### src/rtl/axi_lib_pkg.sv
// axi_lib_pkg: shared AXI4-Lite response codes, write/read FSM state
// encodings and an index-width helper for the register bank slice.
package axi_lib_pkg;

    localparam logic [1:0] RESP_OKAY   = 2'b00;
    localparam logic [1:0] RESP_SLVERR = 2'b10;

    typedef enum logic [1:0] {
        W_IDLE,
        W_EXEC,
        W_RESP
    } wr_state_t;

    typedef enum logic [1:0] {
        R_IDLE,
        R_FETCH,
        R_VALID
    } rd_state_t;

    function automatic int idx_width(input int n);
        return (n > 1) ? $clog2(n) : 1;
    endfunction

endpackage

### src/rtl/axi4_lite_reg_bank_if.sv
// axi4_lite_reg_bank_if: AXI4-Lite AW/W/B/AR/R channel bundle.
// Ports: s_aw*, s_w*, s_b*, s_ar*, s_r*; master/slave modports.
interface axi4_lite_reg_bank_if #(
    parameter int ADDR_WIDTH = 32,
    parameter int DATA_WIDTH = 32
);

    logic [ADDR_WIDTH-1:0]   s_awaddr;
    logic                    s_awvalid;
    logic                    s_awready;
    logic [DATA_WIDTH-1:0]   s_wdata;
    logic [DATA_WIDTH/8-1:0] s_wstrb;
    logic                    s_wvalid;
    logic                    s_wready;
    logic [1:0]              s_bresp;
    logic                    s_bvalid;
    logic                    s_bready;
    logic [ADDR_WIDTH-1:0]   s_araddr;
    logic                    s_arvalid;
    logic                    s_arready;
    logic [DATA_WIDTH-1:0]   s_rdata;
    logic [1:0]              s_rresp;
    logic                    s_rvalid;
    logic                    s_rready;

    modport master (
        output s_awaddr, s_awvalid,
        input  s_awready,
        output s_wdata, s_wstrb, s_wvalid,
        input  s_wready,
        input  s_bresp, s_bvalid,
        output s_bready,
        output s_araddr, s_arvalid,
        input  s_arready,
        input  s_rdata, s_rresp, s_rvalid,
        output s_rready
    );

    modport slave (
        input  s_awaddr, s_awvalid,
        output s_awready,
        input  s_wdata, s_wstrb, s_wvalid,
        output s_wready,
        output s_bresp, s_bvalid,
        input  s_bready,
        input  s_araddr, s_arvalid,
        output s_arready,
        output s_rdata, s_rresp, s_rvalid,
        input  s_rready
    );

endinterface

### src/rtl/axi4_lite_addr_decode.sv
// axi4_lite_addr_decode: registered address-to-register decode.
// Ports: clk, rst_n, en (capture), addr -> hit (mapped), idx.
module axi4_lite_addr_decode
    import axi_lib_pkg::*;
#(
    parameter int                    ADDR_WIDTH = 32,
    parameter int                    DATA_WIDTH = 32,
    parameter logic [ADDR_WIDTH-1:0] BASE_ADDR  = '0,
    parameter int                    NUM_REGS   = 16,
    parameter int                    IDX_W      = idx_width(NUM_REGS)
) (
    input  logic                  clk,
    input  logic                  rst_n,
    input  logic                  en,
    input  logic [ADDR_WIDTH-1:0] addr,
    output logic                  hit,
    output logic [IDX_W-1:0]      idx
);

    localparam int BYTES = DATA_WIDTH / 8;
    localparam int LSB   = $clog2(BYTES);
    localparam logic [63:0] SPAN = 64'(NUM_REGS) * 64'(BYTES);
    localparam logic [ADDR_WIDTH-1:0] ALIGN = ADDR_WIDTH'(BYTES - 1);

    logic [ADDR_WIDTH:0]   diff;
    logic [ADDR_WIDTH-1:0] off;
    logic                  hit_d;

    // The extra top bit of diff is the borrow: set when addr < BASE_ADDR.
    always_comb begin
        diff  = {1'b0, addr} - {1'b0, BASE_ADDR};
        off   = diff[ADDR_WIDTH-1:0];
        hit_d = !diff[ADDR_WIDTH]
              && (64'(off) < SPAN)
              && ((off & ALIGN) == '0);
    end

    always_ff @(posedge clk) begin
        if (!rst_n) begin
            hit <= 1'b0;
            idx <= '0;
        end else if (en) begin
            hit <= hit_d;
            idx <= IDX_W'(off >> LSB);
        end
    end

endmodule

### src/rtl/axi4_lite_reg_bank.sv
// axi4_lite_reg_bank: AXI4-Lite slave register bank with RO, COR and
// write-trigger registers. Ports: clk, rst_n, s_axi (slave channels),
// i_hw_we/i_hw_wdata (hw writes), o_regs (contents), o_write_trigger.
module axi4_lite_reg_bank
    import axi_lib_pkg::*;
#(
    parameter int                    ADDR_WIDTH = 32,
    parameter int                    DATA_WIDTH = 32,
    parameter logic [ADDR_WIDTH-1:0] BASE_ADDR  = '0,
    parameter int                    NUM_REGS   = 16,
    parameter logic [NUM_REGS-1:0]   RO_MASK    = '0,
    parameter logic [NUM_REGS-1:0]   COR_MASK   = '0,
    parameter logic [NUM_REGS-1:0]   TRIG_MASK  = '0
) (
    input  logic                           clk,
    input  logic                           rst_n,
    axi4_lite_reg_bank_if.slave            s_axi,
    input  logic [NUM_REGS-1:0]            i_hw_we,
    input  logic [NUM_REGS*DATA_WIDTH-1:0] i_hw_wdata,
    output logic [NUM_REGS*DATA_WIDTH-1:0] o_regs,
    output logic [NUM_REGS-1:0]            o_write_trigger
);

    localparam int BYTES = DATA_WIDTH / 8;
    localparam int IDX_W = idx_width(NUM_REGS);

    wr_state_t w_state, w_next;
    rd_state_t r_state, r_next;

    logic                  aw_held, w_held;
    logic                  aw_hs, w_hs, ar_hs;
    logic [DATA_WIDTH-1:0] wdata_q;
    logic [BYTES-1:0]      wstrb_q;
    logic                  w_hit, r_hit;
    logic [IDX_W-1:0]      w_idx, r_idx;
    logic                  w_ok, w_commit, r_fetch;
    logic [1:0]            bresp_q, rresp_q;
    logic [DATA_WIDTH-1:0] rdata_q;
    logic [DATA_WIDTH-1:0] regs [NUM_REGS];

    // Handshakes are built from state, not from the ready outputs,
    // so the FSM process has no self-referential inputs.
    assign aw_hs = s_axi.s_awvalid && (w_state == W_IDLE) && !aw_held;
    assign w_hs  = s_axi.s_wvalid  && (w_state == W_IDLE) && !w_held;
    assign ar_hs = s_axi.s_arvalid && (r_state == R_IDLE);

    assign w_ok     = w_hit && !RO_MASK[w_idx];
    assign w_commit = (w_state == W_EXEC) && w_ok;
    assign r_fetch  = (r_state == R_FETCH);

    axi4_lite_addr_decode #(
        .ADDR_WIDTH (ADDR_WIDTH),
        .DATA_WIDTH (DATA_WIDTH),
        .BASE_ADDR  (BASE_ADDR),
        .NUM_REGS   (NUM_REGS),
        .IDX_W      (IDX_W)
    ) u_aw_dec (
        .clk   (clk),
        .rst_n (rst_n),
        .en    (aw_hs),
        .addr  (s_axi.s_awaddr),
        .hit   (w_hit),
        .idx   (w_idx)
    );

    axi4_lite_addr_decode #(
        .ADDR_WIDTH (ADDR_WIDTH),
        .DATA_WIDTH (DATA_WIDTH),
        .BASE_ADDR  (BASE_ADDR),
        .NUM_REGS   (NUM_REGS),
        .IDX_W      (IDX_W)
    ) u_ar_dec (
        .clk   (clk),
        .rst_n (rst_n),
        .en    (ar_hs),
        .addr  (s_axi.s_araddr),
        .hit   (r_hit),
        .idx   (r_idx)
    );

    // Write FSM
    always_ff @(posedge clk) begin
        if (!rst_n) w_state <= W_IDLE;
        else        w_state <= w_next;
    end

    always_comb begin
        w_next          = w_state;
        s_axi.s_awready = 1'b0;
        s_axi.s_wready  = 1'b0;
        s_axi.s_bvalid  = 1'b0;
        unique case (w_state)
            W_IDLE: begin
                s_axi.s_awready = !aw_held;
                s_axi.s_wready  = !w_held;
                if ((aw_held || aw_hs) && (w_held || w_hs))
                    w_next = W_EXEC;
            end
            W_EXEC: w_next = W_RESP;
            W_RESP: begin
                s_axi.s_bvalid = 1'b1;
                if (s_axi.s_bready) w_next = W_IDLE;
            end
            default: w_next = W_IDLE;
        endcase
    end

    always_ff @(posedge clk) begin
        if (!rst_n) begin
            aw_held <= 1'b0;
            w_held  <= 1'b0;
            wdata_q <= '0;
            wstrb_q <= '0;
            bresp_q <= RESP_SLVERR;
        end else if (w_state == W_EXEC) begin
            aw_held <= 1'b0;
            w_held  <= 1'b0;
            bresp_q <= w_ok ? RESP_OKAY : RESP_SLVERR;
        end else begin
            if (aw_hs) aw_held <= 1'b1;
            if (w_hs) begin
                w_held  <= 1'b1;
                wdata_q <= s_axi.s_wdata;
                wstrb_q <= s_axi.s_wstrb;
            end
        end
    end

    assign s_axi.s_bresp = bresp_q;

    // Read FSM
    always_ff @(posedge clk) begin
        if (!rst_n) r_state <= R_IDLE;
        else        r_state <= r_next;
    end

    always_comb begin
        r_next          = r_state;
        s_axi.s_arready = 1'b0;
        s_axi.s_rvalid  = 1'b0;
        unique case (r_state)
            R_IDLE: begin
                s_axi.s_arready = 1'b1;
                if (s_axi.s_arvalid) r_next = R_FETCH;
            end
            R_FETCH: r_next = R_VALID;
            R_VALID: begin
                s_axi.s_rvalid = 1'b1;
                if (s_axi.s_rready) r_next = R_IDLE;
            end
            default: r_next = R_IDLE;
        endcase
    end

    // Captured from storage before this edge's updates land, so a
    // concurrent write or hw update returns the old value.
    always_ff @(posedge clk) begin
        if (!rst_n) begin
            rdata_q <= '0;
            rresp_q <= RESP_SLVERR;
        end else if (r_fetch) begin
            rdata_q <= r_hit ? regs[r_idx] : '0;
            rresp_q <= r_hit ? RESP_OKAY : RESP_SLVERR;
        end
    end

    assign s_axi.s_rdata = rdata_q;
    assign s_axi.s_rresp = rresp_q;

    // Storage: hardware write beats AXI write beats clear-on-read.
    always_ff @(posedge clk) begin
        if (!rst_n) begin
            for (int i = 0; i < NUM_REGS; i++) regs[i] <= '0;
        end else begin
            for (int i = 0; i < NUM_REGS; i++) begin
                if (i_hw_we[i]) begin
                    regs[i] <= i_hw_wdata[i*DATA_WIDTH +: DATA_WIDTH];
                end else if (w_commit && w_idx == IDX_W'(i)) begin
                    for (int b = 0; b < BYTES; b++)
                        if (wstrb_q[b])
                            regs[i][b*8 +: 8] <= wdata_q[b*8 +: 8];
                end else if (r_fetch && r_hit && COR_MASK[i]
                             && r_idx == IDX_W'(i)) begin
                    regs[i] <= '0;
                end
            end
        end
    end

    always_comb begin
        o_write_trigger = '0;
        for (int i = 0; i < NUM_REGS; i++)
            if (w_commit && w_idx == IDX_W'(i) && TRIG_MASK[i])
                o_write_trigger[i] = 1'b1;
    end

    always_comb begin
        o_regs = '0;
        for (int i = 0; i < NUM_REGS; i++)
            o_regs[i*DATA_WIDTH +: DATA_WIDTH] = regs[i];
    end

endmodule

### src/flat_wrapper.sv
// flat-port wrapper written by rule: the top's interface ports become plain ports
module axi4_lite_reg_bank_flat import axi_lib_pkg::*;
#(
    parameter int                    ADDR_WIDTH = 32,
    parameter int                    DATA_WIDTH = 32,
    parameter logic [ADDR_WIDTH-1:0] BASE_ADDR  = '0,
    parameter int                    NUM_REGS   = 16,
    parameter logic [NUM_REGS-1:0]   RO_MASK    = '0,
    parameter logic [NUM_REGS-1:0]   COR_MASK   = '0,
    parameter logic [NUM_REGS-1:0]   TRIG_MASK  = '0
)
  (clk, rst_n, i_hw_we, i_hw_wdata, o_regs, o_write_trigger, s_axi_s_awaddr, s_axi_s_awvalid, s_axi_s_awready, s_axi_s_wdata, s_axi_s_wstrb, s_axi_s_wvalid, s_axi_s_wready, s_axi_s_bresp, s_axi_s_bvalid, s_axi_s_bready, s_axi_s_araddr, s_axi_s_arvalid, s_axi_s_arready, s_axi_s_rdata, s_axi_s_rresp, s_axi_s_rvalid, s_axi_s_rready);
  axi4_lite_reg_bank_if #(.ADDR_WIDTH(ADDR_WIDTH), .DATA_WIDTH(DATA_WIDTH)) s_axi_i ();
  input  logic clk;
  input  logic rst_n;
  input  logic [NUM_REGS-1:0] i_hw_we;
  input  logic [NUM_REGS*DATA_WIDTH-1:0] i_hw_wdata;
  output logic [NUM_REGS*DATA_WIDTH-1:0] o_regs;
  output logic [NUM_REGS-1:0] o_write_trigger;
  input wire logic [$bits(s_axi_i.s_awaddr)-1:0] s_axi_s_awaddr;
  input wire logic [$bits(s_axi_i.s_awvalid)-1:0] s_axi_s_awvalid;
  output wire logic [$bits(s_axi_i.s_awready)-1:0] s_axi_s_awready;
  input wire logic [$bits(s_axi_i.s_wdata)-1:0] s_axi_s_wdata;
  input wire logic [$bits(s_axi_i.s_wstrb)-1:0] s_axi_s_wstrb;
  input wire logic [$bits(s_axi_i.s_wvalid)-1:0] s_axi_s_wvalid;
  output wire logic [$bits(s_axi_i.s_wready)-1:0] s_axi_s_wready;
  output wire logic [$bits(s_axi_i.s_bresp)-1:0] s_axi_s_bresp;
  output wire logic [$bits(s_axi_i.s_bvalid)-1:0] s_axi_s_bvalid;
  input wire logic [$bits(s_axi_i.s_bready)-1:0] s_axi_s_bready;
  input wire logic [$bits(s_axi_i.s_araddr)-1:0] s_axi_s_araddr;
  input wire logic [$bits(s_axi_i.s_arvalid)-1:0] s_axi_s_arvalid;
  output wire logic [$bits(s_axi_i.s_arready)-1:0] s_axi_s_arready;
  output wire logic [$bits(s_axi_i.s_rdata)-1:0] s_axi_s_rdata;
  output wire logic [$bits(s_axi_i.s_rresp)-1:0] s_axi_s_rresp;
  output wire logic [$bits(s_axi_i.s_rvalid)-1:0] s_axi_s_rvalid;
  input wire logic [$bits(s_axi_i.s_rready)-1:0] s_axi_s_rready;
  assign s_axi_i.s_awaddr = s_axi_s_awaddr;
  assign s_axi_i.s_awvalid = s_axi_s_awvalid;
  assign s_axi_s_awready = s_axi_i.s_awready;
  assign s_axi_i.s_wdata = s_axi_s_wdata;
  assign s_axi_i.s_wstrb = s_axi_s_wstrb;
  assign s_axi_i.s_wvalid = s_axi_s_wvalid;
  assign s_axi_s_wready = s_axi_i.s_wready;
  assign s_axi_s_bresp = s_axi_i.s_bresp;
  assign s_axi_s_bvalid = s_axi_i.s_bvalid;
  assign s_axi_i.s_bready = s_axi_s_bready;
  assign s_axi_i.s_araddr = s_axi_s_araddr;
  assign s_axi_i.s_arvalid = s_axi_s_arvalid;
  assign s_axi_s_arready = s_axi_i.s_arready;
  assign s_axi_s_rdata = s_axi_i.s_rdata;
  assign s_axi_s_rresp = s_axi_i.s_rresp;
  assign s_axi_s_rvalid = s_axi_i.s_rvalid;
  assign s_axi_i.s_rready = s_axi_s_rready;
  axi4_lite_reg_bank #(.ADDR_WIDTH(ADDR_WIDTH), .DATA_WIDTH(DATA_WIDTH), .BASE_ADDR(BASE_ADDR), .NUM_REGS(NUM_REGS), .RO_MASK(RO_MASK), .COR_MASK(COR_MASK), .TRIG_MASK(TRIG_MASK)) u_core (.clk(clk), .rst_n(rst_n), .s_axi(s_axi_i), .i_hw_we(i_hw_we), .i_hw_wdata(i_hw_wdata), .o_regs(o_regs), .o_write_trigger(o_write_trigger));
endmodule
### config.mk
export PLATFORM = ihp-sg13g2
export DESIGN_NAME = axi4_lite_reg_bank_flat
export DESIGN_NICKNAME = d
export VERILOG_FILES = /design/src/rtl/axi_lib_pkg.sv /design/src/rtl/axi4_lite_reg_bank_if.sv /design/src/rtl/axi4_lite_addr_decode.sv /design/src/rtl/axi4_lite_reg_bank.sv /design/src/flat_wrapper.sv
export SDC_FILE = /design/constraint.sdc
export NUM_CORES = 1
export LEC_CHECK = 0
export BUFFER_PORTS_ARGS = -buffer_cell sg13g2_buf_2
export CORE_UTILIZATION = 40
export CTS_BUF_LIST = sg13g2_buf_4 sg13g2_buf_8
export CTS_CLUSTER_SIZE = 7
export DETAILED_ROUTE_END_ITERATION = 7
export GPL_ROUTABILITY_DRIVEN = 0
export SLEW_MARGIN = 30
export SYNTH_ARGS = -nofsm -noshare
export SYNTH_HDL_FRONTEND = slang
export SYNTH_HIERARCHICAL = 1
export SYNTH_SLANG_ARGS = --single-unit
### constraint.sdc
create_clock -name clk -period 1.5 [get_ports clk]
set_clock_uncertainty 0.05 [all_clocks]
set_input_delay 0.15 -clock clk [delete_from_list [all_inputs] [get_ports clk]]
set_output_delay 0.15 -clock clk [all_outputs]
set_load 0.005 [all_outputs]
### ihp-sg13g2_excerpts/config.mk
# Some lines of ihp-sg13g2/config.mk
# The design's config.mk overrides what is set with ?=.
export DONT_USE_CELLS += \
sg13g2_lgcp_1 \
sg13g2_sighold \
sg13g2_slgcp_1 \
sg13g2_dfrbp_2
export CORE_MARGIN ?= 17.5
export PLACE_DENSITY ?= 0.65
export MIN_ROUTING_LAYER    ?= Metal2
export MAX_ROUTING_LAYER    ?= Metal5
### ihp-sg13g2_excerpts/tech.lef
# Some lines of ihp-sg13g2/lef/sg13g2_tech.lef
LAYER Metal2
  TYPE ROUTING ;
  DIRECTION VERTICAL ;
  PITCH 0.48 ;
  WIDTH 0.20 ;
END Metal2
LAYER Metal3
  TYPE ROUTING ;
  DIRECTION HORIZONTAL ;
  PITCH 0.42 ;
  WIDTH 0.20 ;
END Metal3
LAYER Metal4
  TYPE ROUTING ;
  DIRECTION VERTICAL ;
  PITCH 0.48 ;
  WIDTH 0.20 ;
END Metal4
LAYER Metal5
  TYPE ROUTING ;
  DIRECTION HORIZONTAL ;
  PITCH 0.42 ;
  WIDTH 0.20 ;
END Metal5
# Some lines of ihp-sg13g2/lef/sg13g2_stdcell.lef
SITE CoreSite
  CLASS CORE ;
  SIZE 0.48 BY 3.78 ;
END CoreSite
### ihp-sg13g2_excerpts/setRC.tcl
# Some lines of ihp-sg13g2/setRC.tcl
# Resistance in kohm and capacitance in pF, per um of wire. Final timing uses extracted values instead.
set_layer_rc -layer Metal2 -resistance 2.53519E-03 -capacitance 1.69121E-04
set_layer_rc -layer Metal3 -resistance 1.54329E-03 -capacitance 1.82832E-04
set_layer_rc -layer Metal4 -resistance 6.31424E-04 -capacitance 1.66454E-04
set_layer_rc -layer Metal5 -resistance 6.84051E-04 -capacitance 8.57431E-05
set_wire_rc -signal -resistance 2.07259E-03 -capacitance 1.73072E-04
set_wire_rc -clock -resistance 2.48603E-03 -capacitance 1.44812E-04
### ihp-sg13g2_excerpts/cells.lib
/* Excerpt of the cell library that the flow read, with its values unchanged. It holds, for a
   selection of cell families, the type with the most instances after synthesis of the first run.
   Some cells of the worst setup path after layout of the first run are included. Delay tables are
   given for some arcs of that path. Where several tables fit an arc's edges, the slowest sets its
   delay; tables that set no delay on this path are left out. Further tables are examples, with
   their first few index points only. Other cells, attributes and tables are omitted. */
/* ihp-sg13g2/lib/sg13g2_stdcell_typ_1p20V_25C.lib */
library (sg13g2_stdcell_typ_1p20V_25C) {
  delay_model : table_lookup;
  capacitive_load_unit (1,pf);
  leakage_power_unit : "1pW";
  time_unit : "1ns";
  voltage_unit : "1V";
  nom_temperature : 25;
  nom_voltage : 1.2;
  operating_conditions (sg13g2_stdcell_typ_1p20V_25C) {
    process : 1;
    temperature : 25;
    voltage : 1.2;
  }
  power_lut_template (POWER_7x7ds1) {
    variable_1 : input_transition_time;
    variable_2 : total_output_net_capacitance;
  }
  lu_table_template (TIMING_DELAY_7x7ds1) {
    variable_1 : input_net_transition;
    variable_2 : total_output_net_capacitance;
  }
  power_lut_template (passive_POWER_7x1ds1) {
    variable_1 : input_transition_time;
  }
  cell (sg13g2_a221oi_1) {
    area : 14.5152;
    cell_leakage_power : 157.856;
    pin (Y) {
      direction : "output";
      function : "!((A1*A2)+(B1*B2)+C1)";
      max_capacitance : 0.3;
      timing () {
        related_pin : "B2";
        timing_sense : negative_unate;
        timing_type : combinational;
        when : "(A1 * !A2 * B1 * !C1)";
        cell_rise (TIMING_DELAY_7x7ds1) {
          index_1 ("0.0186, 0.0966, 0.174, 0.3294, 0.6408, 1.263, 2.5074");
          index_2 ("0.001, 0.0234, 0.039, 0.0648, 0.108, 0.18, 0.3");
          values ( \
            "0.107336, 0.3069, 0.444153, 0.670791, 1.05023, 1.68157, 2.73412", \
            "0.136267, 0.33759, 0.475176, 0.70241, 1.08132, 1.71433, 2.76564", \
            "0.157489, 0.364341, 0.502094, 0.729024, 1.10886, 1.74051, 2.79396", \
            "0.190059, 0.415989, 0.55627, 0.784059, 1.16386, 1.79589, 2.8489", \
            "0.23475, 0.5061, 0.657984, 0.894278, 1.27707, 1.90975, 2.9628", \
            "0.292029, 0.639331, 0.81966, 1.08393, 1.48967, 2.13348, 3.18669", \
            "0.375875, 0.83052, 1.06028, 1.38107, 1.84952, 2.54799, 3.6347" \
          );
        }
      }
    }
    pin (A1) {
      direction : "input";
      capacitance : 0.00296655;
    }
    pin (A2) {
      direction : "input";
      capacitance : 0.00300247;
    }
    pin (B1) {
      direction : "input";
      capacitance : 0.00292453;
    }
    pin (B2) {
      direction : "input";
      capacitance : 0.00302059;
    }
    pin (C1) {
      direction : "input";
      capacitance : 0.0028559;
    }
  }
  cell (sg13g2_buf_1) {
    area : 7.2576;
    cell_leakage_power : 110.317;
    pin (X) {
      direction : "output";
      function : "A";
      max_capacitance : 0.3;
    }
    pin (A) {
      direction : "input";
      capacitance : 0.00226339;
    }
  }
  cell (sg13g2_buf_8) {
    area : 23.5872;
    pin (X) {
      direction : "output";
      function : "A";
      max_capacitance : 2.4;
      timing () {
        related_pin : "A";
        timing_sense : positive_unate;
        timing_type : combinational;
        cell_rise (TIMING_DELAY_7x7ds1) {
          index_1 ("0.0186, 0.0966, 0.174, 0.3294, 0.6408, 1.263, 2.5074");
          index_2 ("0.001, 0.1872, 0.312, 0.5184, 0.864, 1.44, 2.4");
          values ( \
            "0.0558704, 0.128711, 0.172578, 0.244419, 0.365035, 0.565099, 0.898737", \
            "0.0936785, 0.167695, 0.211413, 0.283443, 0.403843, 0.604508, 0.938082", \
            "0.118276, 0.194256, 0.23788, 0.309986, 0.430223, 0.630608, 0.964049", \
            "0.153844, 0.234287, 0.277558, 0.348997, 0.468887, 0.668695, 1.00243", \
            "0.202884, 0.292883, 0.335451, 0.406911, 0.526009, 0.725633, 1.05896", \
            "0.269509, 0.377137, 0.419155, 0.489546, 0.608051, 0.806617, 1.13888", \
            "0.359444, 0.487487, 0.536873, 0.606497, 0.725066, 0.923544, 1.25452" \
          );
        }
      }
    }
    pin (A) {
      direction : "input";
      capacitance : 0.00856578;
    }
  }
  cell (sg13g2_dfrbpq_1) {
    area : 48.9888;
    cell_leakage_power : 510.516;
    pin (Q) {
      direction : "output";
      function : "IQ";
      max_capacitance : 0.3;
    }
    pin (CLK) {
      direction : "input";
      capacitance : 0.00276968;
      internal_power () {
        rise_power (passive_POWER_7x1ds1) {
          index_1 ("0.0186, 0.0966");
          values ( \
            "0.0110468, 0.0106605" \
          );
        }
      }
    }
    pin (D) {
      direction : "input";
      capacitance : 0.00141962;
    }
    pin (RESET_B) {
      direction : "input";
      capacitance : 0.00508666;
    }
    ff (IQ,IQN) {
      clear : "RESET_B'";
      clocked_on : "CLK";
      next_state : "D";
    }
  }
  cell (sg13g2_o21ai_1) {
    area : 9.072;
    cell_leakage_power : 126.64;
    pin (Y) {
      direction : "output";
      function : "!((A1+A2)*B1)";
      max_capacitance : 0.3;
      timing () {
        related_pin : "B1";
        timing_sense : negative_unate;
        timing_type : combinational;
        when : "(!A1 * A2)";
        cell_fall (TIMING_DELAY_7x7ds1) {
          index_1 ("0.0186, 0.0966, 0.174, 0.3294, 0.6408, 1.263, 2.5074");
          index_2 ("0.001, 0.0234, 0.039, 0.0648, 0.108, 0.18, 0.3");
          values ( \
            "0.0305325, 0.125421, 0.189685, 0.295857, 0.473533, 0.769475, 1.2627", \
            "0.0513187, 0.164905, 0.230136, 0.336448, 0.514298, 0.81075, 1.30396", \
            "0.0623565, 0.198658, 0.268314, 0.376429, 0.554242, 0.850408, 1.34397", \
            "0.0764785, 0.250706, 0.332275, 0.450627, 0.633447, 0.929889, 1.42266", \
            "0.0946925, 0.325776, 0.429484, 0.57201, 0.778373, 1.08925, 1.58432", \
            "0.116567, 0.429012, 0.565673, 0.750947, 1.00547, 1.36629, 1.89842", \
            "0.139551, 0.558188, 0.747135, 0.995308, 1.33004, 1.78661, 2.42144" \
          );
        }
      }
      internal_power () {
        related_pin : "B1";
        rise_power (POWER_7x7ds1) {
          index_1 ("0.0186, 0.0966");
          index_2 ("0.001, 0.0234, 0.039");
          values ( \
            "0.00172614, 0.00224959, 0.00224182", \
            "0.00156982, 0.00200902, 0.00204874" \
          );
        }
      }
    }
    pin (A1) {
      direction : "input";
      capacitance : 0.00337155;
    }
    pin (A2) {
      direction : "input";
      capacitance : 0.0033406;
    }
    pin (B1) {
      direction : "input";
      capacitance : 0.00320963;
    }
  }
}
After elaboration in Yosys (flattened, before gate mapping)

Memories as Yosys holds them, arrays and structs flattened. A register that Yosys moved wholly into a read port is not among the register bits.
Index checks and enable logic that the tools add are counted.

Bitwise logic cells: 82
Reduce and logical (&&, ||, !) cells: 40
Equal/unequal tests: 23
Mux-type cells: 408
Magnitude comparators: 3

Operator list:

| operator              | number |
|---|---|
| $mux W32              | 17 |
| $mux W8               | 64 |
| $mux W1               | 315 |
| $or A1 B1 Y1          | 80 |
| $logic_not A32 Y1     | 2 |
| $lt A32 B7 Y1 const B | 2 |
| $eq A4 B4 Y1 const B  | 8 |
| $logic_and A1 B1 Y1   | 26 |
| $eq A4 B3 Y1 const B  | 4 |
| $mux W4               | 4 |
| $mux W2               | 6 |
| $pmux W2 S3           | 2 |
| $eq A4 B2 Y1 const B  | 2 |
| $ne A2 B2 Y1 const B  | 4 |
| $reduce_and A2 Y1     | 3 |
| $lt A4 B5 Y1 const B  | 1 |
| $eq A2 B1 Y1 const B  | 2 |
| $eq A2 B2 Y1 const B  | 2 |
| $eq A4 B1 Y1 const B  | 1 |
| $logic_not A2 Y1      | 2 |
| $logic_not A4 Y1      | 1 |
| $logic_not A1 Y1      | 3 |
| $logic_or A1 B1 Y1    | 2 |
| $not A1 Y1            | 2 |
| $reduce_or A2 Y1      | 1 |

Memory bits (read-only): 16
Memories: 2
Input port bits: 635
Register bits after elaboration: 88
RAM bits: 512

Memories:

| name             | depth | width | read ports | clocked after memory_dff | write ports | RTL line                 | RTL |
|---|---|---|---|---|---|---|---|
| u_core.regs      | 16    | 32    | 17         | 1                        | 16          | axi4_lite_reg_bank.sv:39 | `logic [DATA_WIDTH-1:0] regs [NUM_REGS];` |
| (name not given) | 16    | 1     | 1          | 1                        | 0           | axi4_lite_reg_bank.sv:47 | `assign w_ok = w_hit && !RO_MASK[w_idx];` |

Logic depth before layout (Yosys ltp)

Gate-level depths: netlist of the first run.

Depth after elaboration: 11
Gate-level depth with buffers: 11

By module

The synthesis of the first run kept the hierarchy.

Modules (own cells, without submodules):

| module                | area each (um^2) | instances | cells each |
|---|---|---|---|
| axi4_lite_reg_bank    | 61916.9          | 1         | 3767 |
| axi4_lite_addr_decode | 547.9            | 2         | 32 |

Worst setup path after synthesis of the first run

Ideal clock, no wire load.

Path kind: reg-to-reg
From: reg u_core.w_state[0]
To: mem u_core.regs[0][31]
Data arrival time: 1.149 ns
Stages on the path, launching flop included: 11
Data required time: 1.314 ns
Clock period less this slack: 1.336 ns
Library setup time: 0.136 ns
Path slack: 0.164 ns
Path through: dfrbpq_1 buf_8 nor2b_2 buf_8 nand4_1 buf_4 nor3_2 nor2b_2 buf_8 buf_16 a221oi_1

RTL lines:

| item                   | RTL line                 | RTL |
|---|---|---|
| start, declared        | axi4_lite_reg_bank.sv:27 | `wr_state_t w_state, w_next;` |
| start signal, assigned | axi4_lite_reg_bank.sv:84 | `else w_state <= w_next;` |
| end, declared          | axi4_lite_reg_bank.sv:39 |  |

The excerpt's cells in the synthesized netlist of the first run

Instances and area:

| cell type                     | number | area (um^2) |
|---|---|---|
| o21ai_1                       | 690    | 6259.7 |
| dfrbpq_1                      | 598    | 29295.3 |
| a221oi_1                      | 415    | 6023.8 |
| buf_1                         | 357    | 2591.0 |
| buf_8                         | 12     | 283.0 |
| types not in the excerpt (29) | 1759   | 18560.0 |
| all cells                     | 3831   | 63012.8 |

Worst setup path after layout of the first run, arc by arc

Loads are pin plus wire capacitance. Wire resistance can move a delay away from a plain table lookup.

Path kind: input-to-reg
Arrival at the input port: 0.1500 ns

Arcs:

| cell type     | arc   | transitions | input wire delay (ns) | input slew (ns) | fanout | load (pF) | cell delay (ns) |
|---|---|---|---|---|---|---|---|
| dlygate4sd3_1 | A->X  | rise->rise  | 0.0000                | 0.0001          | 1      | 0.0116    | 0.3720 |
| buf_2         | A->X  | rise->rise  | 0.0002                | 0.0657          | 2      | 0.0170    | 0.1033 |
| buf_8         | A->X  | rise->rise  | 0.0002                | 0.0460          | 8      | 0.0826    | 0.0988 |
| buf_2         | A->X  | rise->rise  | 0.0034                | 0.0539          | 6      | 0.0442    | 0.1392 |
| buf_2         | A->X  | rise->rise  | 0.0007                | 0.0987          | 6      | 0.0613    | 0.1851 |
| buf_1         | A->X  | rise->rise  | 0.0018                | 0.1314          | 8      | 0.0398    | 0.2044 |
| buf_1         | A->X  | rise->rise  | 0.0006                | 0.1674          | 7      | 0.0339    | 0.1979 |
| o21ai_1       | B1->Y | rise->fall  | 0.0004                | 0.1441          | 1      | 0.0046    | 0.0784 |
| a221oi_1      | B2->Y | fall->rise  | 0.0000                | 0.0593          | 1      | 0.0071    | 0.1771 |

Data arrival time: 1.7139 ns
Data required time: 1.6922 ns
Path slack: -0.0217 ns

==> run metrics, run 1 <==
Tmin final about 1.5 ns; total negative slack -0.0625 ns; RSZ-0062 raised after global routing true; final setup vio count 6; Final period util 1.01; flops & latches, synth roughly 600; endpoint type of the worst setup path flip-flop; H-tree depth 4; worst hold stages 4; crit start category input port; Comb pwr share 0.166; Reg2Reg Launch Point u_core/w_state[0]; CP arrival about 1.7 ns; number of vias per cell 6.47; Slew Limit Fails 0; reg-to-reg slack, setup -0.01 ns; Clock Power Share 0.250; final count of hold timing violations 0; worst path cell trace dlygate4sd3_1 -> buf_2 -> buf_8 -> buf_2 -> buf_2 -> buf_1 -> buf_1 -> o21ai_1 -> a221oi_1; Max Cap Viol 0; largest area contributor in the netlist dfrbpq_1; row count 104; # DRC 0; share of the synthesized area in the top cell type 0.465; worst hold endpoint u_core/regs[12][8]; Post-Syn Area 63000 sq um; syn_area_per_cell 16.4 sq um; Die Span X 432 microns; layout cell share with drive strength beyond 1 0.260; Design Power approximately 41000 uW; clk slew on worst S/H paths around 0.03 ns; Initial Utilization 0.404; first-pass GRT wire length between 300 and 400 mm; Die ar. 187000 sq um; PortBufs approximately 1200; largest net degree at the start of global routing 17; setup ws final -0.0217 ns; sequential fraction of the synthesis area 0.465; Syn Inst Count 3831; worst hold start i_hw_wdata[392]; predominant post-synthesis flop cell dfrbpq_1; Sequential Power Share 0.584; failing checks max-fanout violations, negative setup slack; LEAKAGE between 4 and 5 uW; Synthesis Warnings 6; slowest stage delay, CP 0.37 ns; Sw Pwr 8880 uW; status finished, violations left; Tightest Pin Transition 0.533 ns; # Taps 0; clock tree sinks 598; clk root buf buf_8; Sw Ratio 0.219; HPWL Detailed 232 mm; initial antenna violation count 1; r2r endpoint u_core/u_aw_dec/hit; Boundary Pins roughly 1200; worst-case clock buffer depth 3; cells on worst reg2reg path 8; Die Y-Extent 432 microns; routed len/inst about 44 microns; Most common cell on crit path buf_2; vias in the first global route 41100; top cells by area, synth dfrbpq_1 (46%), o21ai_1 (9.9%), a221oi_1 (9.6%); count of different cell masters after synthesis 34; number of routed nets with antenna violations 0; Via Count 42900; Area Overhead vs Synth 50.0%; max-fanout violation count 1; worst vdd ir roughly 30 mV; final net count 7249; cts bufs inserted 103; critical path's slowest cell dlygate4sd3_1; Starting DRT DRC Count 4683; Routed WL 290 mm; power density over cell area roughly 430 nW/um^2; CTS tree built; DRT Pass-1 Iters 6; slew margin rel. 0.788; internal power approximately 32000 uW; Critical Path Fanout Max 8; Clk Latency, worst-skew pair 0.40 ns; total grt overflow 0; Worst Hold Class in2reg; GRT Total Usage 0.192; Core Footprint 156000 sq um; fmax 0.657 GHz; critical path class in2reg; Req. time, crit path approximately 1.7 ns
sequential cells by signal, indices dropped and copies added (netlist names):
signal,cells
u_core/u_ar_dec/idx,4
u_core/w_held,1
u_core/w_state,2
u_core/u_aw_dec/hit,1
u_core/s_axi.s_rdata,32
u_core/aw_held,1
u_core/r_state,2
u_core/u_ar_dec/hit,1
u_core/wstrb_q,4
u_core/regs,512
u_core/u_aw_dec/idx,4
u_core/s_axi.s_rresp,1
u_core/s_axi.s_bresp,1
u_core/wdata_q,32
synth_stat cells (58+ instances only):
cell	count
nand2b_1	288
nor3_1	140
dfrbpq_1	598
mux2_1	119
nor2_1	322
inv_1	58
a221oi_1	415
mux4_1	63
a22oi_1	84
o21ai_1	690
nand2_1	202
buf_2	116
a21oi_1	107
buf_1	357
critical path, delay by kind of cell:
kind / cells / cell delay [ns]
AOI/OAI and AO/OA: 2 / 0.26
buffers and inverters: 7 / 1.30
what timing repair did:
action	in CTS	in global routing
setup buffers	6	32
endpoints found under the setup margin	175	307
endpoints found under the hold margin	557	4
gates resized for setup	9	59
hold buffers	581	4
pin swaps	2	19
stage by stage:
step / hold WS, ns / setup slack, ns / cells / utilization / instance area (sq um)
after floorplan: 0.207 / 0.164 / 4443 / - / 67500
after global placement: 0.239 / -0.0875 / 5886 / 0.524 / 81600
after detailed placement: 0.245 / -0.118 / 5887 / 0.524 / 81600
after CTS: 0.00344 / -0.000902 / 6588 / 0.602 / 93900
after global routing: 0.000256 / -0.103 / 6623 / 0.606 / 94500
final: 0.0708 / -0.0217 / 6624 / 0.606 / 94500
layout by cell type (no fill, tap or decap), drive strengths merged, types with 107 or more instances in the layout:
| master | netlist | layout |
|---|---|---|
| a21oi | 107 | 107 |
| a221oi | 415 | 415 |
| buf | 528 | 2123 |
| dfrbpq | 598 | 598 |
| dlygate4sd3 | 0 | 584 |
| mux2 | 119 | 119 |
| nand2 | 205 | 205 |
| nand2b | 288 | 288 |
| nor2 | 328 | 328 |
| nor3 | 144 | 144 |
| o21ai | 690 | 690 |
| tiehi | 3 | 598 |
worst max path at each step:
| stage | to | cells past startpoint | slack (ns) | start |
|---|---|---|---|---|
| after floorplan | u_core/regs[0][31] | 10 | 0.16 | u_core/w_state[0] |
| after global placement | u_core/regs[6][7] | 7 | -0.09 | u_core/w_state[0] |
| after detailed placement | u_core/s_axi.s_rdata[22] | 8 | -0.12 | u_core/u_ar_dec/idx[2] |
| after CTS | u_core/s_axi.s_rdata[22] | 8 | -0.0009 | u_core/u_ar_dec/idx[2] |
| after global routing | u_core/u_aw_dec/hit | 8 | -0.10 | u_core/w_state[0] |
| final | u_core/regs[4][6] | 9 | -0.02 | rst_n |
power groups by stage:
stage / Clock, uW / Sequential, uW / Combinational [uW]
2_1_floorplan: 0 / 23300 / 2620
3_3_place_gp: 0 / 23800 / 5420
3_5_place_dp: 0 / 23800 / 5460
4_1_cts: 9990 / 23600 / 6450
5_1_grt: 10600 / 23700 / 7100
6_report: 10100 / 23700 / 6710
cell families after synthesis:
group / count (synthesis) / share of synthesized area
AOI/OAI and AO/OA: 1296 / 0.225
buffers and inverters: 586 / 0.0802
DFF: 598 / 0.465
muxes: 182 / 0.0724
other: 4 / 0.000461
and+or+nand+nor: 1165 / 0.157
cell type report:
| cell class | count | area (sq um) |
|---|---|---|
| Multi-Input combinational cell | 2643 | 28700 |
| Fill cell | 7963 | 61400 |
| Timing Repair Buffer | 2594 | 29000 |
| Clock inverter | 1 | 10.9 |
| Sequential cell | 598 | 29300 |
| Antenna cell | 1 | 5.44 |
| Inverter | 58 | 318 |
| Clock buffer | 113 | 2670 |
| Tie cell | 616 | 4470 |
metal layers:
layer	wire length, microns	vias to the layer above	GRT usage
Metal1	-	19500	-
Metal2	130000	20500	0.433
Metal3	135000	2792	0.324
Metal4	23700	108	0.0187
Metal5	1410	-	0.00196
Power figures use the tool's default switching activity.
==> inputs of run 2 (changes only) <==
- PLACE_DENSITY: default -> 0.72
==> run 2 against run 1 <==
Against the previous run: the run still ends with max-fanout violations, negative setup slack unresolved; largest cell class unchanged; clock-buffer cell count did not move; power rose by 0.25%; design area fell by 0.74%; fmax fell by 0.25%.
==> run metrics, run 2 (synthesis results as in run 1) <==
clock tree sinks 598 (unchanged); Core Footprint 156000 sq um (unchanged); HPWL Detailed 233 mm (was 232 mm); LEAKAGE 4.64 uW (was 4.59 uW); critical path's slowest cell dlygate4sd3_1 (unchanged); Starting DRT DRC Count 5523 (was 4683); Routed WL 300 mm (was 290 mm); Fill cells 7920 (was 7963); PortBufs 1185 (unchanged); CP arrival 1.72 ns (was 1.71 ns); DRT Pass-1 Iters 6 (unchanged); Critical Path Fanout Max 7 (was 8); fmax 0.656 GHz (was 0.657 GHz); vias in the first global route 41300 (was 41100); Top reg by flops u_core/regs (unchanged); # Taps 0 (unchanged); Clk Latency, worst-skew pair 0.41 ns (was 0.40 ns); H-tree depth 4 (unchanged); first-pass GRT wire length 399 mm (was 388 mm); Final period util 1.02 (was 1.01); Placed Area 81100 sq um (was 81600 sq um); busiest metal layer after global routing Metal2 (unchanged); Initial Utilization 0.404 (unchanged); global routing usage on Metal2 0.449 (was 0.433); Via Count 44500 (was 42900); Worst Hold Class in2reg (unchanged); clk root buf buf_8 (unchanged); Tmin final 1.53 ns (was 1.52 ns); Global Route Metal3 Usage 0.326 (was 0.324); Boundary Pins 1204 (unchanged); status finished, violations left (unchanged); Area Overhead vs Synth 48.9% (was 50.0%); CTS tree built (unchanged); final setup vio count 3 (was 6); RSZ-0062 raised after global routing true (unchanged); worst-case clock buffer depth 3 (unchanged); dpl cells 5853 (was 5887); Die Span X 432 microns (unchanged); GRT Metal4 Usage 0.0272 (was 0.0187); total grt overflow 0 (unchanged); largest net degree at the start of global routing 17 (unchanged); worst path cell trace dlygate4sd3_1 -> buf_2 -> nor2b_1 -> nand4_1 -> buf_4 -> buf_4 -> buf_2 -> a21oi_1 -> o21ai_1 -> o21ai_1 (was dlygate4sd3_1 -> buf_2 -> buf_8 -> buf_2 -> buf_2 -> buf_1 -> buf_1 -> o21ai_1 -> a221oi_1); Die ar. 187000 sq um (unchanged); max reg flops 512 (unchanged); cts bufs inserted 103 (unchanged); Finished Layout Cells 6573 (was 6624); slowest stage delay, CP 0.37 ns (about the same); endpoint type of the worst setup path flip-flop (unchanged); max-fanout violation count 1 (unchanged); final net count 7196 (was 7249); Max Cap Viol 0 (unchanged); number of routed nets with antenna violations 0 (unchanged); Tightest Pin Transition 0.410 ns (was 0.533 ns); Req. time, crit path 1.70 ns (was 1.69 ns); slew margin rel. 0.837 (was 0.788); GRT Total Usage 0.198 (was 0.192); power density over cell area 433 nW/um^2 (was 429 nW/um^2); clk slew on worst S/H paths 0.03 ns (about the same); crit start category input port (unchanged); final count of hold timing violations 0 (unchanged); setup ws final -0.0255 ns (was -0.0217 ns); layout cell share with drive strength beyond 1 0.260 (about the same); Slew Limit Fails 0 (unchanged); Die Y-Extent 432 microns (unchanged); leading cell type in the layout, fill and taps excluded buf_2 (unchanged); worst vdd ir 13.7 mV (was 30.3 mV); failing checks max-fanout violations, negative setup slack (unchanged); initial antenna violation count 3 (was 1); row count 104 (unchanged); routed len/inst 45.7 microns (was 43.8 microns); Final Cell Area 93800 sq um (was 94500 sq um); critical path class in2reg (unchanged); # DRC 0 (unchanged); most frequent cells in the layout buf_2 (1353), o21ai_1 (690), tiehi (598), dfrbpq_1 (594), dlygate4sd3_1 (590) (was buf_2 (1349), o21ai_1 (690), tiehi (598), dfrbpq_1 (592), dlygate4sd3_1 (584)); number of vias per cell 6.77 (was 6.47)
run 2: changes by cell type in the layout (fill, tap and decap cells not counted), moves of 3 or more:
cell,previous run,this run
buf_1,465,415
buf_8,202,181
buf_4,101,113
dlygate4sd3_1,584,590
buf_16,6,2
buf_2,1349,1353
nand2_1,192,196
nand2_2,13,9
nor3_1,138,135
nor3_2,6,9
run 2: path summary, 6_finish.rpt:
kind                          startpoint                        to  slack (ns)  cells after the start
setup reg to reg  u_core/u_ar_dec/idx[2]  u_core/s_axi.s_rdata[31]        0.04                      7
hold / removal           i_hw_wdata[297]         u_core/regs[9][9]        0.06                      5
setup / recovery                   rst_n  u_core/s_axi.s_rdata[21]       -0.03                     10
hold reg to reg        u_core/wdata_q[9]         u_core/regs[8][9]        0.27                      2
run 2: worst max-delay path, delay by kind of cell:
kind / cells / cell delay, ns
compound gates: 3 / 0.36
simple gates: 2 / 0.32
buf+inv: 5 / 0.89
run 2: stage by stage:
stage	hold slack [ns]	utilization	worst slack (ns)	TNS [ns]	total power, uW
2_1_floorplan	0.207	-	0.164	0	25900
3_3_place_gp	0.237	0.520	-0.201	-1.02	29100
3_5_place_dp	0.245	0.520	-0.220	-1.32	29200
4_1_cts	0.00214	0.599	0.00216	0	40000
5_1_grt	0.00439	0.602	-0.0189	-0.0232	41500
6_report	0.0554	0.602	-0.0255	-0.0463	40600
run 2: what timing repair did:
| action | in CTS | in global routing |
|---|---|---|
| endpoints found under the setup margin | 47 | 367 |
| endpoints found under the hold margin | 552 | 6 |
| hold buffers | 584 | 6 |
| setup buffers | 0 | 13 |
| pin swaps | 2 | 16 |
| gates resized for setup | 16 | 53 |
run 2: layout make-up:
type                       instances  area, sq um  area share
inverter                          58          321     0.00342
clock buffer                     113         2670      0.0284
tie                              616         4470      0.0477
clock inverter                     3         18.1    0.000193
sequential                       598        29300       0.312
antenna                            1         5.44   0.0000580
multi-input combinational       2643        28800       0.307
timing repair buffer            2541        28300       0.301
run 2: routing by layer:
metal   vias up  wire length (microns)
Metal1    19400                      -
Metal2    21200                 129000
Metal3     3798                 137000
Metal4      137                  32800
Metal5        -                   1640
run 2: power by group:
part           switching, uW  internal, uW
sequential               961         22700
clock                   4670          5530
combinational           3420          3330
==> inputs of run 3 (changes only) <==
- SYNTH_HIERARCHICAL: 1 -> default
==> run 3 against run 2 <==
Against the previous run: the flow finishes with violations (max-fanout violations); via count decreased by 5.1%; clock power hardly changed; area after synthesis increased by 1.9%; fmax is 4.5% higher; sequential cell count is 4 higher; global-route usage decreased by 1.5 points; first-iteration DRC count shrank 19%; largest power group unchanged.
==> run metrics, run 3 <==
Top reg by flops u_core.regs (was u_core/regs); max-fanout violation count 1 (unchanged); first-pass GRT wire length 376 mm (was 399 mm); routed len/inst 42.9 microns (was 45.7 microns); cts bufs inserted 104 (was 103); clk root buf buf_8 (unchanged); HPWL Detailed 219 mm (was 233 mm); Tmin final 1.46 ns (was 1.53 ns); largest net degree at the start of global routing 17 (unchanged); crit start category input port (unchanged); Via Count 42300 (was 44500); row count 105 (was 104); sequential fraction of the synthesis area 0.459 (was 0.465); Boundary Pins 1204 (unchanged); setup ws final 0.0405 ns (was -0.0255 ns); worst-case clock buffer depth 3 (unchanged); Clk Latency, worst-skew pair 0.40 ns (was 0.41 ns); Max Cap Viol 0 (unchanged); fmax 0.685 GHz (was 0.656 GHz); critical path class in2reg (unchanged); worst vdd ir 10.8 mV (was 13.7 mV); Syn Inst Count 3743 (was 3831); # DRC 0 (unchanged); top cells by area, synth dfrbpq_1 (46%), mux2_1 (9.2%), a21oi_1 (5.6%) (was dfrbpq_1 (46%), o21ai_1 (9.9%), a221oi_1 (9.6%)); final hold slack 0.0353 ns (was 0.0554 ns); most frequent cells in the layout buf_2 (1317), tiehi (602), dfrbpq_1 (597), dlygate4sd3_1 (573), buf_1 (457) (was buf_2 (1353), o21ai_1 (690), tiehi (598), dfrbpq_1 (594), dlygate4sd3_1 (590)); Worst Hold Class in2reg (unchanged); total grt overflow 0 (unchanged); count leader, synth dfrbpq_1 (was o21ai_1); Fill cells 7913 (was 7920); Initial Utilization 0.404 (about the same); Critical Path Fanout Max 1 (was 7); Die Y-Extent 436 microns (was 432 microns); PortBufs 1185 (unchanged); # Taps 0 (unchanged); Tightest Pin Transition 0.427 ns (was 0.410 ns); H-tree depth 4 (unchanged); status finished, violations left (unchanged); Final period util 0.973 (was 1.02); most common library cells after synthesis dfrbpq_1 (602), a21oi_1 (395), nor2b_1 (392) (was o21ai_1 (690), dfrbpq_1 (598), a221oi_1 (415)); clock tree sinks 602 (was 598); Slew Limit Fails 0 (unchanged); Routed WL 280 mm (was 300 mm); final setup vio count 0 (was 3); clk slew on worst S/H paths 0.03 ns (about the same); Metal4 wire length 30.2 mm (was 32.8 mm); flops & latches, synth 602 (was 598); CTS tree built (unchanged); count of different cell masters after synthesis 33 (was 34); Synthesis Warnings 1 (was 6); number of routed nets with antenna violations 0 (unchanged); total negative slack 0 ns (was -0.0463 ns); WL Metal2 131 mm (was 129 mm); GRT Total Usage 0.183 (was 0.198); CP arrival 1.68 ns (was 1.72 ns); initial antenna violation count 5 (was 3); power density over cell area 427 nW/um^2 (was 433 nW/um^2); endpoint type of the worst setup path flip-flop (unchanged); share of the synthesized area in the top cell type 0.459 (was 0.465); failing checks max-fanout violations (was max-fanout violations, negative setup slack); Area Overhead vs Synth 48.4% (was 48.9%); Final Cell Area 95300 sq um (was 93800 sq um); Starting DRT DRC Count 4470 (was 5523); predominant post-synthesis flop cell dfrbpq_1 (unchanged); Post-Syn Area 64200 sq um (was 63000 sq um); LEAKAGE 4.77 uW (was 4.64 uW); worst slack at placement -0.348 ns (was -0.220 ns); number of vias per cell 6.47 (was 6.77); Placed Area 82400 sq um (was 81100 sq um); RSZ-0062 raised after global routing true (unchanged); syn_area_per_cell 17.2 sq um (was 16.4 sq um); DRT Pass-1 Iters 5 (was 6); Core Footprint 159000 sq um (was 156000 sq um); Metal3 WL 118 mm (was 137 mm); Req. time, crit path 1.72 ns (was 1.70 ns); Finished Layout Cells 6529 (was 6573); Die ar. 190000 sq um (was 187000 sq um); slew margin rel. 0.830 (was 0.837); Highest Signal Layer Metal5 (unchanged); layout cell share with drive strength beyond 1 0.256 (was 0.260); largest area contributor in the netlist dfrbpq_1 (unchanged); final count of hold timing violations 0 (unchanged); max reg flops 512 (unchanged); dpl cells 5817 (was 5853); vias in the first global route 39600 (was 41300); Die Span X 436 microns (was 432 microns); leading cell type in the layout, fill and taps excluded buf_2 (unchanged); reg-to-reg slack, setup 0.04 ns (about the same); final net count 7148 (was 7196)
run 3: cell types whose count changed after synthesis, sizes merged, moves of 53 or more:
cell	delta
nand2b	-247
o21ai	-516
nor3	+64
a21oi	+288
mux2	+208
inv	-53
nand3	+104
and2	+118
nor2b	+347
a221oi	-255
nand2	-93
run 3: power by group:
| group | internal, uW | switching [uW] |
|---|---|---|
| logic | 3630 | 3220 |
| registers | 22800 | 753 |
| clock network | 5540 | 4680 |
| total | 32000 | 8650 |
run 3: worst max-delay path: stages:
cell and delay (ns):
dlygate4sd3_1 0.37, buf_2 0.08, nor4_1 0.15, dlygate4sd3_1 0.45, nand4_1 0.19, nor3_2 0.17, a21oi_1 0.06, nor2_1 0.05
run 3: final cells by class:
cell class	count	area, sq um	share of cell area
multi-input combinational	2658	30400	0.319
sequential	602	29500	0.310
timing repair buffer	2522	28100	0.295
tie	620	4500	0.0472
clock buffer	113	2670	0.0280
clock inverter	6	34.5	0.000362
inverter	5	27.2	0.000286
antenna	3	16.3	0.000171
run 3: cell families (layout without fill, tap and decap cells):
group	count (synthesis)	after routing	synth area share
compound gates	798	798	0.128
buf+inv	481	2646	0.0705
flops	602	602	0.459
mux	417	417	0.146
other cells	2	623	0.000226
simple gates	1443	1443	0.196
run 3: repair_timing:
item,CTS,global route
endpoints found under the hold margin,559,3
endpoints found under the setup margin,150,249
pin swaps,6,34
resized for setup,17,95
setup buffers,5,12
hold buffers,571,2
run 3: worst paths after layout:
path                                              from             endpoint  depth (start not counted)
worst max-delay path                s_axi_s_awaddr[24]  u_core.u_aw_dec.hit                          8
worst min register to register  u_core.u_ar_dec.idx[0]            flip-flop                          2
worst max register to register  u_core.u_aw_dec.idx[1]   u_core.regs[3][29]                          9
worst min-delay path                s_axi_s_awaddr[17]  u_core.u_aw_dec.hit                          6
run 3: per-stage QoR:
stage,util,total power [uW]
after floorplan,-,26300
final,0.600,40600
after detailed placement,0.519,29300
after CTS,0.596,40100
after global routing,0.600,41600
after global placement,0.519,29200
run 3: metal layers:
metal | track usage | vias up
Metal1 | - | 18800
Metal2 | 0.439 | 20300
Metal3 | 0.276 | 3058
Metal4 | 0.0324 | 80
Metal5 | 0.000824 | -
